File: config.mk
export PLATFORM = asap7
export DESIGN_NAME = sum_window_avg
export DESIGN_NICKNAME = d
export VERILOG_FILES = /design/src/rtl/sum_window_avg.sv
export SDC_FILE = /design/constraint.sdc
export NUM_CORES = 1
export LEC_CHECK = 0
export BUFFER_PORTS_ARGS = -buffer_cell BUFx3_ASAP7_75t_R
export CORE_ASPECT_RATIO = 0.8
export CORE_UTILIZATION = 40
export CORNER = TC
export CTS_BUF_LIST = BUFx2_ASAP7_75t_R BUFx4_ASAP7_75t_R BUFx8_ASAP7_75t_R
export CTS_CLUSTER_SIZE = 40
export DETAILED_ROUTE_END_ITERATION = 16
export GPL_TIMING_DRIVEN = 0
export PLACE_DENSITY = 0.66
export SLEW_MARGIN = 40
export SYNTH_ARGS = -nofsm -noshare
export SYNTH_HDL_FRONTEND = slang
export SYNTH_SLANG_ARGS = --single-unit
File: constraint.sdc
# times in ps, capacitances in fF
create_clock -name clk -period 380 [get_ports clk]
set_input_delay 38 -clock clk [delete_from_list [all_inputs] [get_ports clk]]
set_output_delay 38 -clock clk [all_outputs]
set_load 10 [all_outputs]
File: src/rtl/sum_window_avg.sv
// sum_window_avg
//   Groups a stream of unsigned samples into windows of 2^LOG2_N samples.
//   For each window it reports the truncated average, the minimum, the maximum
//   and a wrapping 8-bit window sequence number.
//
// Ports
//   clk        rising-edge clock
//   rst        synchronous active-high reset
//   in_valid   upstream sample present
//   in_data    sample value (unsigned, WIDTH bits)
//   in_ready   block accepts a sample this cycle
//   out_valid  window result held on out_*
//   out_ready  downstream consumes the result
//   out_avg    floor(window sum / N)
//   out_min    smallest sample of the window
//   out_max    largest sample of the window
//   out_seq    window index, wraps 255 -> 0
module sum_window_avg #(
  parameter int WIDTH  = 8,
  parameter int LOG2_N = 3
) (
  input  logic             clk,
  input  logic             rst,
  input  logic             in_valid,
  input  logic [WIDTH-1:0] in_data,
  output logic             in_ready,
  output logic             out_valid,
  input  logic             out_ready,
  output logic [WIDTH-1:0] out_avg,
  output logic [WIDTH-1:0] out_min,
  output logic [WIDTH-1:0] out_max,
  output logic [7:0]       out_seq
);

  localparam int AW = WIDTH + LOG2_N;  // wide enough for N full-scale samples

  typedef enum logic {ACCUM, HOLD} state_t;

  state_t            state, state_nxt;
  logic [AW-1:0]     acc, acc_sum;
  logic [LOG2_N-1:0] cnt;
  logic [WIDTH-1:0]  run_min, run_max, nxt_min, nxt_max;
  logic [7:0]        seq;
  logic              accept, last;

  // No ready-through path: in_ready only looks at the registered state
  // (gated by rst so nothing is accepted during the reset cycle).
  assign in_ready = (state == ACCUM) && !rst;
  assign accept   = in_valid && in_ready;
  assign last     = &cnt;
  assign acc_sum  = acc + AW'(in_data);

  // First sample of a window loads min/max directly.
  assign nxt_min = (cnt == '0 || in_data < run_min) ? in_data : run_min;
  assign nxt_max = (cnt == '0 || in_data > run_max) ? in_data : run_max;

  always_comb begin
    state_nxt = state;
    case (state)
      ACCUM:   if (accept && last) state_nxt = HOLD;
      HOLD:    if (out_ready)      state_nxt = ACCUM;
      default: state_nxt = ACCUM;
    endcase
  end

  always_ff @(posedge clk) begin
    if (rst) begin
      state     <= ACCUM;
      acc       <= '0;
      cnt       <= '0;
      run_min   <= '0;
      run_max   <= '0;
      seq       <= '0;
      out_valid <= 1'b0;
      out_avg   <= '0;
      out_min   <= '0;
      out_max   <= '0;
      out_seq   <= '0;
    end else begin
      state <= state_nxt;
      if (accept) begin
        if (last) begin
          out_avg   <= WIDTH'(acc_sum >> LOG2_N);
          out_min   <= nxt_min;
          out_max   <= nxt_max;
          out_seq   <= seq;
          seq       <= seq + 8'd1;
          out_valid <= 1'b1;
          acc       <= '0;
          cnt       <= '0;
        end else begin
          acc <= acc_sum;
          cnt <= cnt + 1'b1;
        end
        run_min <= nxt_min;
        run_max <= nxt_max;
      end
      // Result stays registered after the handshake; only valid drops.
      if (state == HOLD && out_ready) out_valid <= 1'b0;
    end
  end

endmodule

File: asap7_excerpts/config.mk
# Excerpt of asap7/config.mk
# The design's config.mk overrides what is set with ?=.
export DONT_USE_CELLS          = *x1p*_ASAP7* *xp*_ASAP7*
export DONT_USE_CELLS          += SDF* ICG*
export PLACE_DENSITY ?= 0.60
export MIN_ROUTING_LAYER       ?= M2
export MIN_CLK_ROUTING_LAYER   ?= M4
export MAX_ROUTING_LAYER       ?= M7
File: asap7_excerpts/tech.lef
# Excerpt of asap7/lef/asap7_tech_1x_201209.lef
LAYER M1
  TYPE ROUTING ;
  DIRECTION VERTICAL ;
  PITCH 0.036 ;
  WIDTH 0.018 ;
END M1
LAYER M2
  TYPE ROUTING ;
  DIRECTION HORIZONTAL ;
  WIDTH 0.018 ;
  PITCH 0.045 0.036 ;
END M2
LAYER M3
  TYPE ROUTING ;
  DIRECTION VERTICAL ;
  PITCH 0.036 ;
  WIDTH 0.018 ;
END M3
LAYER M4
  TYPE ROUTING ;
  DIRECTION HORIZONTAL ;
  PITCH 0.048 ;
  WIDTH 0.024 ;
END M4
LAYER M5
  TYPE ROUTING ;
  DIRECTION VERTICAL ;
  PITCH 0.048 ;
  WIDTH 0.024 ;
END M5
LAYER M6
  TYPE ROUTING ;
  DIRECTION HORIZONTAL ;
  PITCH 0.064 ;
  WIDTH 0.032 ;
END M6
LAYER M7
  TYPE ROUTING ;
  DIRECTION VERTICAL ;
  PITCH 0.064 ;
  WIDTH 0.032 ;
  TYPE ROUTING ;
  DIRECTION VERTICAL ;
END M7
# Excerpt of asap7/lef/asap7sc7p5t_28_R_1x_220121a.lef
SITE asap7sc7p5t
  CLASS CORE ;
  SIZE 0.054 BY 0.270 ;
END asap7sc7p5t
File: asap7_excerpts/setRC.tcl
# Excerpt of asap7/setRC.tcl
# Resistance in kohm and capacitance in fF, per um of wire. Final timing uses extracted values instead.
set_layer_rc -layer M2 -resistance 4.62311E-02 -capacitance 1.84542E-01
set_layer_rc -layer M3 -resistance 3.63251E-02 -capacitance 1.53955E-01
set_layer_rc -layer M4 -resistance 2.03083E-02 -capacitance 1.89434E-01
set_layer_rc -layer M5 -resistance 1.93005E-02 -capacitance 1.71593E-01
set_layer_rc -layer M6 -resistance 1.18619E-02 -capacitance 1.76146E-01
set_layer_rc -layer M7 -resistance 1.25311E-02 -capacitance 1.47030E-01
set_wire_rc -signal -resistance 3.23151E-02 -capacitance 1.73323E-01
set_wire_rc -clock -resistance 5.13971E-02 -capacitance 1.44549E-01
File: asap7_excerpts/cells.lib
/* Excerpt of the cell library that the flow read, with its values unchanged. It holds, for a
   selection of cell families, the type with the most instances after synthesis of run 1. It also
   covers part of the worst setup path after layout of run 1. Delay tables are given for some arcs
   of that path, cut to the rows and columns near its slews and loads. Of an arc's conditions, only
   those that set its delay on the path are kept. Units and nominal conditions, the same in each
   file, are given once. Other cells, attributes and tables are omitted. */
/* asap7/lib/NLDM/asap7sc7p5t_AO_RVT_TT_nldm_211120.lib.gz */
library (asap7sc7p5t_AO_RVT_TT_nldm_211120) {
  delay_model : table_lookup;
  capacitive_load_unit (1,ff);
  leakage_power_unit : "1pW";
  time_unit : "1ps";
  voltage_unit : "1V";
  input_threshold_pct_fall : 50;
  input_threshold_pct_rise : 50;
  nom_temperature : 25;
  nom_voltage : 0.7;
  output_threshold_pct_fall : 50;
  output_threshold_pct_rise : 50;
  slew_lower_threshold_pct_fall : 10;
  slew_lower_threshold_pct_rise : 10;
  slew_upper_threshold_pct_fall : 90;
  slew_upper_threshold_pct_rise : 90;
  operating_conditions (PVT_0P7V_25C) {
    process : 1;
    temperature : 25;
    voltage : 0.7;
  }
  lu_table_template (delay_template_7x7_x1) {
    variable_1 : input_net_transition;
    variable_2 : total_output_net_capacitance;
  }
  cell (AO222x2_ASAP7_75t_R) {
    area : 0.17496;
    pin (Y) {
      direction : output;
      function : "(A1 * A2) + (B1 * B2) + (C1 * C2)";
      timing () {
        related_pin : "B1";
        timing_sense : positive_unate;
        timing_type : combinational;
        when : "(A1 * !A2 * B2 * C1 * !C2)";
        cell_fall (delay_template_7x7_x1) {
          index_1 ("5, 10, 20");
          index_2 ("1.44, 2.88, 5.76");
          values ( \
            "41.4102, 45.8219, 52.7566", \
            "42.6379, 47.0322, 53.9276", \
            "44.9632, 49.3384, 56.308" \
          );
        }
      }
    }
    pin (A1) {
      direction : input;
      capacitance : 0.547959;
      rise_capacitance : 0.540763;
      fall_capacitance : 0.547959;
    }
    pin (A2) {
      direction : input;
      capacitance : 0.514666;
      rise_capacitance : 0.51466;
      fall_capacitance : 0.514666;
    }
    pin (B1) {
      direction : input;
      capacitance : 0.544398;
      rise_capacitance : 0.537763;
      fall_capacitance : 0.544398;
    }
    pin (B2) {
      direction : input;
      capacitance : 0.499046;
      rise_capacitance : 0.499046;
      fall_capacitance : 0.497786;
    }
    pin (C1) {
      direction : input;
      capacitance : 0.589144;
      rise_capacitance : 0.589144;
      fall_capacitance : 0.588244;
    }
    pin (C2) {
      direction : input;
      capacitance : 0.545787;
      rise_capacitance : 0.545787;
      fall_capacitance : 0.538596;
    }
  }
}
/* asap7/lib/NLDM/asap7sc7p5t_INVBUF_RVT_TT_nldm_220122.lib.gz */
library (asap7sc7p5t_INVBUF_RVT_TT_nldm_211120) {
  lu_table_template (delay_template_7x7_x1) {
    variable_1 : input_net_transition;
    variable_2 : total_output_net_capacitance;
  }
  cell (BUFx2_ASAP7_75t_R) {
    area : 0.0729;
    leakage_power () {
      value : 136.426;
    }
    pin (Y) {
      direction : output;
      function : "A";
    }
    pin (A) {
      direction : input;
      capacitance : 0.534279;
      rise_capacitance : 0.534279;
      fall_capacitance : 0.53423;
    }
  }
  cell (INVx1_ASAP7_75t_R) {
    area : 0.04374;
    leakage_power () {
      value : 51.1588;
    }
    pin (Y) {
      direction : output;
      function : "!A";
      timing () {
        related_pin : "A";
        timing_sense : negative_unate;
        timing_type : combinational;
        cell_fall (delay_template_7x7_x1) {
          index_1 ("10, 20, 40, 80, 160");
          index_2 ("0.72, 1.44");
          values ( \
            "7.71302, 10.1596", \
            "10.1061, 13.3743", \
            "13.269, 17.8226", \
            "17.3575, 23.7179", \
            "22.5185, 31.2389" \
          );
        }
      }
    }
    pin (A) {
      direction : input;
      capacitance : 0.619928;
      rise_capacitance : 0.619928;
      fall_capacitance : 0.619647;
    }
  }
}
/* asap7/lib/NLDM/asap7sc7p5t_OA_RVT_TT_nldm_211120.lib.gz */
library (asap7sc7p5t_OA_RVT_TT_nldm_211120) {
  lu_table_template (delay_template_7x7_x1) {
    variable_1 : input_net_transition;
    variable_2 : total_output_net_capacitance;
  }
  cell (OAI21x1_ASAP7_75t_R) {
    area : 0.11664;
    pin (Y) {
      direction : output;
      function : "(!A1 * !A2) + (!B)";
      timing () {
        related_pin : "A2";
        timing_sense : negative_unate;
        timing_type : combinational;
        cell_rise (delay_template_7x7_x1) {
          index_1 ("10, 20");
          index_2 ("0.72, 1.44");
          values ( \
            "11.6909, 14.5349", \
            "14.1583, 17.2087" \
          );
        }
      }
    }
    pin (A1) {
      direction : input;
      capacitance : 1.1124;
      rise_capacitance : 1.1124;
      fall_capacitance : 1.09705;
    }
    pin (A2) {
      direction : input;
      capacitance : 0.952497;
      rise_capacitance : 0.952497;
      fall_capacitance : 0.952422;
    }
    pin (B) {
      direction : input;
      capacitance : 1.25069;
      rise_capacitance : 1.24855;
      fall_capacitance : 1.25069;
    }
  }
}
/* asap7/lib/NLDM/asap7sc7p5t_SEQ_RVT_TT_nldm_220123.lib */
library (asap7sc7p5t_SEQ_RVT_TT_nldm_220123) {
  lu_table_template (delay_template_7x7) {
    variable_1 : input_net_transition;
    variable_2 : total_output_net_capacitance;
  }
  cell (DFFHQNx1_ASAP7_75t_R) {
    area : 0.2916;
    leakage_power () {
      value : 229.737;
    }
    pin (QN) {
      direction : output;
      function : "IQN";
      timing () {
        related_pin : "CLK";
        timing_sense : non_unate;
        timing_type : rising_edge;
        cell_rise (delay_template_7x7) {
          index_1 ("20, 40, 80");
          index_2 ("0.72, 1.44, 2.88");
          values ( \
            "51.8696, 56.7494, 64.6866", \
            "57.2704, 62.1524, 70.0953", \
            "64.7174, 69.5804, 77.5282" \
          );
        }
      }
    }
    pin (CLK) {
      direction : input;
      capacitance : 0.474736;
      rise_capacitance : 0.474467;
      fall_capacitance : 0.474736;
    }
    pin (D) {
      direction : input;
      capacitance : 0.558822;
      rise_capacitance : 0.558822;
      fall_capacitance : 0.555706;
    }
    ff (IQN,IQNN) {
      clocked_on : "CLK";
      next_state : "!D";
    }
  }
}
/* asap7/lib/NLDM/asap7sc7p5t_SIMPLE_RVT_TT_nldm_211120.lib.gz */
library (asap7sc7p5t_SIMPLE_RVT_TT_nldm_211120) {
  lu_table_template (delay_template_7x7_x1) {
    variable_1 : input_net_transition;
    variable_2 : total_output_net_capacitance;
  }
  cell (AND2x2_ASAP7_75t_R) {
    area : 0.08748;
    leakage_power () {
      value : 149.786;
    }
    pin (Y) {
      direction : output;
      function : "(A * B)";
    }
    pin (A) {
      direction : input;
      capacitance : 0.483326;
      rise_capacitance : 0.483326;
      fall_capacitance : 0.470103;
    }
    pin (B) {
      direction : input;
      capacitance : 0.526322;
      rise_capacitance : 0.526025;
      fall_capacitance : 0.526322;
    }
  }
  cell (MAJx2_ASAP7_75t_R) {
    area : 0.13122;
    pin (Y) {
      direction : output;
      function : "(A * B) + (A * C) + (B * C)";
      timing () {
        related_pin : "B";
        timing_sense : positive_unate;
        timing_type : combinational;
        when : "(A * !C)";
        cell_fall (delay_template_7x7_x1) {
          index_1 ("10, 20, 40");
          index_2 ("1.44, 2.88");
          values ( \
            "30.0262, 33.5623", \
            "32.8872, 36.4411", \
            "39.22, 42.7396" \
          );
        }
      }
    }
    pin (A) {
      direction : input;
      capacitance : 0.597618;
      rise_capacitance : 0.597254;
      fall_capacitance : 0.597618;
    }
    pin (B) {
      direction : input;
      capacitance : 1.12771;
      rise_capacitance : 1.11877;
      fall_capacitance : 1.12771;
    }
    pin (C) {
      direction : input;
      capacitance : 0.95901;
      rise_capacitance : 0.95901;
      fall_capacitance : 0.958178;
    }
  }
  cell (OR3x1_ASAP7_75t_R) {
    area : 0.08748;
    leakage_power () {
      value : 98.7865;
    }
    pin (Y) {
      direction : output;
      function : "(A) + (B) + (C)";
    }
    pin (A) {
      direction : input;
      capacitance : 0.591509;
      rise_capacitance : 0.591509;
      fall_capacitance : 0.589412;
    }
    pin (B) {
      direction : input;
      capacitance : 0.553062;
      rise_capacitance : 0.541743;
      fall_capacitance : 0.553062;
    }
    pin (C) {
      direction : input;
      capacitance : 0.553348;
      rise_capacitance : 0.540973;
      fall_capacitance : 0.553348;
    }
  }
  cell (XNOR2x2_ASAP7_75t_R) {
    area : 0.16038;
    pin (Y) {
      direction : output;
      function : "(A * B) + (!A * !B)";
      timing () {
        related_pin : "B";
        timing_sense : negative_unate;
        timing_type : combinational;
        when : "!A";
        cell_fall (delay_template_7x7_x1) {
          index_1 ("10, 20, 40");
          index_2 ("1.44, 2.88");
          values ( \
            "35.6131, 39.2336", \
            "38.2382, 41.883", \
            "42.1618, 45.8018" \
          );
        }
      }
    }
    pin (A) {
      direction : input;
      capacitance : 0.972655;
      rise_capacitance : 0.968393;
      fall_capacitance : 0.972655;
    }
    pin (B) {
      direction : input;
      capacitance : 0.940348;
      rise_capacitance : 0.940348;
      fall_capacitance : 0.83577;
    }
  }
}
* Use of the excerpt's cells after synthesis of run 1
Instances and area:
- DFFHQNx1 | count 72, area 20.995 µm²
- INVx1 | count 70, area 3.062 µm²
- OR3x1 | count 36, area 3.149 µm²
- BUFx2 | count 26, area 1.895 µm²
- AND2x2 | count 25, area 2.187 µm²
- OAI21x1 | count 24, area 2.799 µm²
- XNOR2x2 | count 15, area 2.406 µm²
- MAJx2 | count 7, area 0.919 µm²
- AO222x2 | count 1, area 0.175 µm²
- types not in the excerpt (29) | count 170, area 19.144 µm²
- total | count 446, area 56.731 µm²

* Cell delays on the worst setup path of the routed design of run 1
Extracted parasitics: loads include the wires, and delays are computed at the effective capacitance, not at the whole load.
Start of the path: path kind register to register, launch clock arrival 64.0 ps
Arcs:
- DFFHQNx1 | pins CLK->QN, transitions rise->rise, wire delay to the input 0.0 ps, input slew 23.6 ps, load 2.74 fF, cell delay 64.8 ps
- INVx1 | pins A->Y, transitions rise->fall, wire delay to the input 0.3 ps, input slew 36.4 ps, load 0.51 fF, cell delay 11.4 ps
- AND2x2 | pins A->Y, transitions fall->fall, wire delay to the input 0.0 ps, input slew 11.9 ps, load 2.57 fF, cell delay 24.9 ps
- FAx1 | pins CI->CON, transitions fall->rise, wire delay to the input 0.2 ps, input slew 14.6 ps, load 1.71 fF, cell delay 29.4 ps
- INVx1 | pins A->Y, transitions rise->fall, wire delay to the input 0.1 ps, input slew 49.4 ps, load 1.18 fF, cell delay 17.4 ps
- MAJx2 | pins B->Y, transitions fall->fall, wire delay to the input 0.1 ps, input slew 19.3 ps, load 1.59 fF, cell delay 33.0 ps
- AO221x1 | pins B2->Y, transitions fall->fall, wire delay to the input 0.1 ps, input slew 12.9 ps, load 1.78 fF, cell delay 34.5 ps
- AO222x2 | pins B1->Y, transitions fall->fall, wire delay to the input 0.1 ps, input slew 19.8 ps, load 3.51 fF, cell delay 50.5 ps
- NAND2x1 | pins A->Y, transitions fall->rise, wire delay to the input 0.9 ps, input slew 24.2 ps, load 2.32 fF, cell delay 23.8 ps
- XNOR2x2 | pins B->Y, transitions rise->fall, wire delay to the input 0.1 ps, input slew 29.3 ps, load 1.10 fF, cell delay 39.2 ps
- OAI21x1 | pins A2->Y, transitions fall->rise, wire delay to the input 0.1 ps, input slew 10.9 ps, load 0.71 fF, cell delay 11.9 ps
At the end point: arrival time 406.8 ps, required time 429.6 ps, slack 22.9 ps

==> metrics, run 1 <==
Max-Cap Viols=0; pwr dens=7270 nW/um^2; part of the Yosys area used for sequential elements=37.01%; Worst Hold Depth=2; max incr delay on CP=65 ps; Mapped Avg Cell Area=0.1272 um^2; CP bufs+invs=2; Iteration-0 DRC Markers=76; final wirelength=1184 um; Final #Nets=514; grt ovf=0; Ys Warns=1; Post-Syn Instances=446; final worst setup slack=22.85 ps; die height=12.65 um; CP Data Required Time=430 ps; post_cts resized=0; I/O pin total=46; dpl hpwl=873.8 um; Main synth FF type=DFFHQNx1; sw frac=27.54%; CP arrival=407 ps; clock sink count=72; via count=4201; Final setup viols=0; clk slew on worst S/H paths=24 ps; crit path cell chain=INVx1 > AND2x2 > FAx1 > INVx1 > MAJx2 > AO221x1 > AO222x2 > NAND2x1 > XNOR2x2 > OAI21x1; Seq cells post-synth=72; Hold Vio Cnt, Final=0; CTS H-tree lvls=3; Syn-to-layout area delta=13.60%; Root Buffer=BUFx4; outcome=complete, no violations; Syn Nets=459; M4 wire length=95 um; Ant. Diodes=0; largest net degree at the start of global routing=12; total CTS buffers=9; row cnt=39; Final Skew=4.327 ps; Clk Latency, worst-skew pair=64 ps; M3 WL post-DR=515 um; Post-Place Worst Slack=15.14 ps; Tightest Pin Transition=66.17 ps; critical path type=register to register; Hold WC Path Type=input pin to register; Achievable Freq=2800 MHz; CP endpoint kind=register; RSZ-0062 raised after global routing=false; crit-path max FO=4; most used cell, CP=INVx1; WL/cell=2.027 um; Die ar.=193.7 um^2; routed length on M2=536 um; setup TNS=0 ps; first-pass iteration count of the detailed router=3; global-route wire length before repair=1853 um; Initial Util=40.56%; Fillers=715; CP max-delay cell=DFFHQNx1; slew margin rel.=79.32%; CTS tree=done; share of layout cells above drive strength 1=34.58%; Yosys cell types=38; width of the die=15.31 um; floorplan core area=139.9 um^2; R2R depth=10; critical path depth=10; Port Buffers=43; Tcrit/Tclk final=93.99%; CTS max path bufs=2; DR vias/cell=7.193; Leak=60.56 nW; All-Layer GR Usage=7.553%; crit path launch type=register; Int Pwr=339.4 uW; crit path time final=357.1 ps; GPL Wtd Cong=0.5594; share of power burned in registers=50.9%; Remaining DRCs=0; Clock power frac=31.0%; Logic pwr share=18.1%; Max Slew Vio Count=0; Worst path top cell family by delay=compound AO/OA/AOI/OAI gates; Peak VDD IR=0.001991 V; Async S/R FF share, synth=0%; NetSw=129.0 uW; Post-DRT Antenna Nets=0; vias in the first global route=3712; mapped cell area=56.73 um^2
## per-stage QoR
stage | total power, mW | instances | hold slack, ps | area [um^2] | utilization (%)
5_1_grt | 0.4814 | 584 | 1.565 | 64.44 | 46.07
3_3_place_gp | 0.3308 | 567 | 57.14 | 62.77 | 44.87
3_5_place_dp | 0.3318 | 567 | 56.46 | 62.77 | 44.87
2_1_floorplan | 0.3186 | 446 | 47.51 | 56.73 | -
6_report | 0.4685 | 584 | 3.812 | 64.44 | 46.07
4_1_cts | 0.4704 | 584 | 1.750 | 64.44 | 46.07
## logic make-up (layout without fill, tap and decap cells)
kind of cell	count (synthesis)	count (layout)	share of synthesized area [%]
compound gates	104	104	22.44
xor+xnor	24	24	6.811
fa+ha+maj	8	8	1.979
buf+inv	101	161	9.972
flops	72	72	37.01
simple gates	137	137	21.79
## worst reg2reg max path: stages, from the launching register on
cell and delay, ps:
DFFHQNx1 65, INVx1 12, AND2x2 25, FAx1 30, INVx1 18, MAJx2 33
AO221x1 35, AO222x2 51, NAND2x1 25, XNOR2x2 39, OAI21x1 12
## timing repair
action / 4_1_cts / 5_1_grt
setup buffers: 0 / 0
hold buffers: 1 / 0
hold endpoints to repair: 1 / 0
## synth_stat cells (2+ instances only)
cell type	number	area [um^2]
DFFHQNx1	72	21.00
INVx1	70	3.062
OR3x1	36	3.149
BUFx2	26	1.895
AND2x2	25	2.187
OAI21x1	24	2.799
AND3x1	22	1.925
NAND2x1	20	1.750
NOR2x1	19	1.662
AO32x1	15	1.750
XNOR2x2	15	2.406
AO221x1	14	2.041
OA21x2	14	1.429
AO21x1	10	0.8748
XOR2x2	8	1.283
MAJx2	7	0.9185
OA211x2	6	0.6998
AO22x1	5	0.6561
OR2x2	4	0.3499
AND4x1	3	0.3062
AOI211x1	3	0.5249
AOI21x1	3	0.3499
AOI22x1	3	0.4374
OR5x1	3	0.3499
AO221x2	2	0.3208
BUFx6f	2	0.2916
NAND3x1	2	0.3208
OAI22x1	2	0.2916
OR4x1	2	0.2041
## cell usage in the layout, fill, tap and decap left out, drive strengths merged, types with 6 or more instances in the layout
| cell type | synthesis | final |
|---|---|---|
| OR3 | 36 | 36 |
| MAJ | 7 | 7 |
| NAND2 | 20 | 20 |
| XNOR2 | 16 | 16 |
| BUF | 30 | 87 |
| NOR2 | 19 | 19 |
| XOR2 | 8 | 8 |
| AO21 | 10 | 10 |
| OA211 | 6 | 6 |
| DFFHQN | 72 | 72 |
| AO32 | 15 | 15 |
| OA21 | 14 | 14 |
| AND3 | 22 | 22 |
| OAI21 | 24 | 24 |
| AO221 | 16 | 16 |
| AND2 | 25 | 25 |
| INV | 71 | 74 |
## area by class of cell
class / instances / area [um^2] / area share, %
clock buffer: 13 / 1.414 / 2.195
timing repair buffer: 44 / 3.835 / 5.950
clock inverter: 3 / 0.1895 / 0.2941
inverter: 71 / 3.120 / 4.842
buffer: 30 / 2.537 / 3.937
sequential: 72 / 21.00 / 32.58
multi-input combinational: 273 / 30.08 / 46.67
tap: 78 / 2.274 / 3.529
## routing by layer
layer	track usage, %	part of all wire, %	up-vias
M1	-	-	1625
M2	19.36	45	2289
M3	13.06	43	243
M4	2.501	8.0	44
M5	2.495	3.1	0
M6	0	0	0
M7	0	0	-
## power by group through the flow
| stage | clock network (mW) | logic [mW] | registers [mW] |
|---|---|---|---|
| 2_1_floorplan | 0 | 0.0716 | 0.247 |
| 3_3_place_gp | 0 | 0.0833 | 0.248 |
| 3_5_place_dp | 0 | 0.0841 | 0.248 |
| 4_1_cts | 0.148 | 0.0845 | 0.238 |
| 5_1_grt | 0.154 | 0.0885 | 0.239 |
| 6_report | 0.145 | 0.0849 | 0.238 |
## state kept, by name (all words and copies together) (netlist names)
name       cells
cnt            3
out_max        8
run_max        8
acc           11
out_min        8
seq            8
out_seq        8
run_min        8
out_valid      1
state          1
out_avg        8
## path summary, 6_finish.rpt
kind	from	to	slack [ps]
max	acc[0]$_SDFFE_PP0P_	out_avg[5]$_SDFFE_PP0P_	23
min	in_data[7]	run_max[7]$_SDFFE_PP0P_	4
max reg2reg	acc[0]$_SDFFE_PP0P_	out_avg[5]$_SDFFE_PP0P_	23
min reg2reg	seq[7]$_SDFFE_PP0P_	out_seq[7]$_SDFFE_PP0P_	58
Note: power is estimated with default switching activity, not from simulation.
==> run 2, diff against run 1 <==
--- a/config.mk
+++ b/config.mk
@@ -6,7 +6,7 @@
 export NUM_CORES = 1
 export LEC_CHECK = 0
 export BUFFER_PORTS_ARGS = -buffer_cell BUFx3_ASAP7_75t_R
-export CORE_ASPECT_RATIO = 0.8
+export CORE_ASPECT_RATIO = 1.75
 export CORE_UTILIZATION = 40
 export CORNER = TC
 export CTS_BUF_LIST = BUFx2_ASAP7_75t_R BUFx4_ASAP7_75t_R BUFx8_ASAP7_75t_R
==> metrics, run 2 (synthesis results as in run 1) <==
first-pass iteration count of the detailed router=3 (unchanged); via count=3990 (was 4201); outcome=complete, no violations (unchanged); I/O pin total=46 (unchanged); most used cell, CP=INVx1 (unchanged); floorplan core area=140.4 um^2 (was 139.9 um^2); Iteration-0 DRC Markers=64 (was 76); crit path launch type=register (unchanged); vias in the first global route=3867 (was 3712); grt M3 use=19.21% (was 13.06%); width of the die=11.00 um (was 15.31 um); final wirelength=1205 um (was 1184 um); RSZ-0062 raised after global routing=false (unchanged); Post-DRT Antenna Nets=0 (unchanged); M4 wire length=53 um (was 95 um); CTS tree=done (unchanged); critical path type=register to register (unchanged); most frequent cells in the layout=DFFHQNx1, INVx1, BUFx3 (unchanged); Max Slew Vio Count=0 (unchanged); All-Layer GR Usage=7.553% (about the same); Syn-to-layout area delta=15.55% (was 13.60%); GR Layer Usage M4=1.476% (was 2.501%); Final Skew=4.879 ps (was 4.327 ps); most common cell after layout, fill and taps aside=DFFHQNx1 (unchanged); CP Data Required Time=430 ps (about the same); clock sink count=72 (unchanged); final worst setup slack=26.25 ps (was 22.85 ps); Placed Instances=605 (was 567); dpl hpwl=924.3 um (was 873.8 um); Tcrit/Tclk final=93.09% (was 93.99%); Final #Nets=514 (unchanged); total CTS buffers=9 (unchanged); Hold-fix buffers, CTS=1 (unchanged); Top reg by flops=acc (unchanged); GPL Wtd Cong=0.5263 (was 0.5594); Die ar.=195.3 um^2 (was 193.7 um^2); M3 WL post-DR=727 um (was 515 um); CP endpoint kind=register (unchanged); Initial Util=40.41% (was 40.56%); Max-Cap Viols=0 (unchanged); CTS H-tree lvls=3 (unchanged); DR vias/cell=6.415 (was 7.193); Final setup viols=0 (unchanged); Achievable Freq=2827 MHz (was 2800 MHz); Worst path top cell family by delay=compound AO/OA/AOI/OAI gates (unchanged); largest net degree at the start of global routing=12 (unchanged); Post-CTS Setup Bufs=0 (unchanged); total power draw=469.1 uW (was 468.5 uW); CTS max path bufs=2 (unchanged); slew margin rel.=78.53% (was 79.32%); Cell Area, Placed=63.88 um^2 (was 62.77 um^2); Ant. Diodes=0 (unchanged); share of layout cells above drive strength 1=34.58% (unchanged); routing usage on M2=12.60% (was 19.36%); routed length on M2=391 um (was 536 um); Peak VDD IR=0.001711 V (was 0.001991 V); Root Buffer=BUFx4 (unchanged); crit path time final=353.8 ps (was 357.1 ps); crit-path max FO=4 (unchanged); setup TNS=0 ps (unchanged); Leak=60.56 nW (unchanged); crit path cell chain=INVx1 > AND2x2 > FAx1 > INVx1 > MAJx2 > AO221x1 > AO222x2 > NAND2x1 > XNOR2x2 > OAI21x1 (unchanged); Post-Place Worst Slack=13.70 ps (was 15.14 ps); Fillers=792 (was 715); row cnt=58 (was 39); final core occ=46.70% (was 46.07%); CP arrival=404 ps (was 407 ps); grt peak-use layer=M3 (was M2); WL/cell=1.937 um (was 2.027 um); hold slack=4.206 ps (was 3.812 ps); global-route wire length before repair=1852 um (was 1853 um); Port Buffers=43 (unchanged); pwr dens=7157 nW/um^2 (was 7270 nW/um^2); CP bufs+invs=2 (unchanged); Remaining DRCs=0 (unchanged); Hold Vio Cnt, Final=0 (unchanged); max incr delay on CP=64 ps (was 65 ps); Hold WC Path Type=input pin to register (unchanged); Largest register FFs=11 (unchanged); CP max-delay cell=DFFHQNx1 (unchanged); Post-Layout Inst Area=65.55 um^2 (was 64.44 um^2); die height=17.75 um (was 12.65 um); Post-Layout Cell Count=622 (was 584); clk slew on worst S/H paths=22 ps (was 24 ps); post_cts resized=0 (unchanged); grt ovf=0 (unchanged); Clk Latency, worst-skew pair=64 ps (about the same); Tightest Pin Transition=68.71 ps (was 66.17 ps)
==> run 2: cell counts in the layout (fill, tap and decap cells not counted) <==
No cell type changed its count.
==> run 2: worst register-to-register path: stages, from the launching register on <==
cell and delay (ps):
DFFHQNx1 64, INVx1 12, AND2x2 25, FAx1 29, INVx1 17, MAJx2 34
AO221x1 35, AO222x2 51, NAND2x1 25, XNOR2x2 40, OAI21x1 12
==> run 2: path summary, 6_finish.rpt <==
path	from	end	slack [ps]	cells after the start
worst max-delay path	acc[0]$_SDFFE_PP0P_	out_avg[5]$_SDFFE_PP0P_	26	10
worst min-delay path	in_data[7]	run_max[7]$_SDFFE_PP0P_	4	2
worst max register to register	acc[0]$_SDFFE_PP0P_	out_avg[5]$_SDFFE_PP0P_	26	10
worst min register to register	seq[3]$_SDFFE_PP0P_	out_seq[3]$_SDFFE_PP0P_	57	1
==> run 2: power by group <==
| part | switching [mW] | internal, mW | total [mW] |
|---|---|---|---|
| sequential | 0.00671 | 0.232 | 0.238 |
| clock | 0.0789 | 0.0675 | 0.146 |
| combinational | 0.0441 | 0.0403 | 0.0844 |
==> run 2: area by class of cell <==
cell class | count | area, um^2 | area share (%)
Tap cell | 116 | 3.383 | 5.160
Sequential cell | 72 | 21.00 | 32.03
Clock buffer | 13 | 1.414 | 2.157
Buffer | 30 | 2.537 | 3.870
Clock inverter | 3 | 0.1895 | 0.2891
Multi-Input combinational cell | 273 | 30.08 | 45.89
Timing Repair Buffer | 44 | 3.835 | 5.850
Inverter | 71 | 3.120 | 4.760
==> run 2: per-layer routing <==
metal  up-vias  share of wire (%)
M4          44                4.4
M1        1626                  -
M2        2180                 32
M6           0                  0
M5           0                2.7
M3         140                 60
M7           -                  0
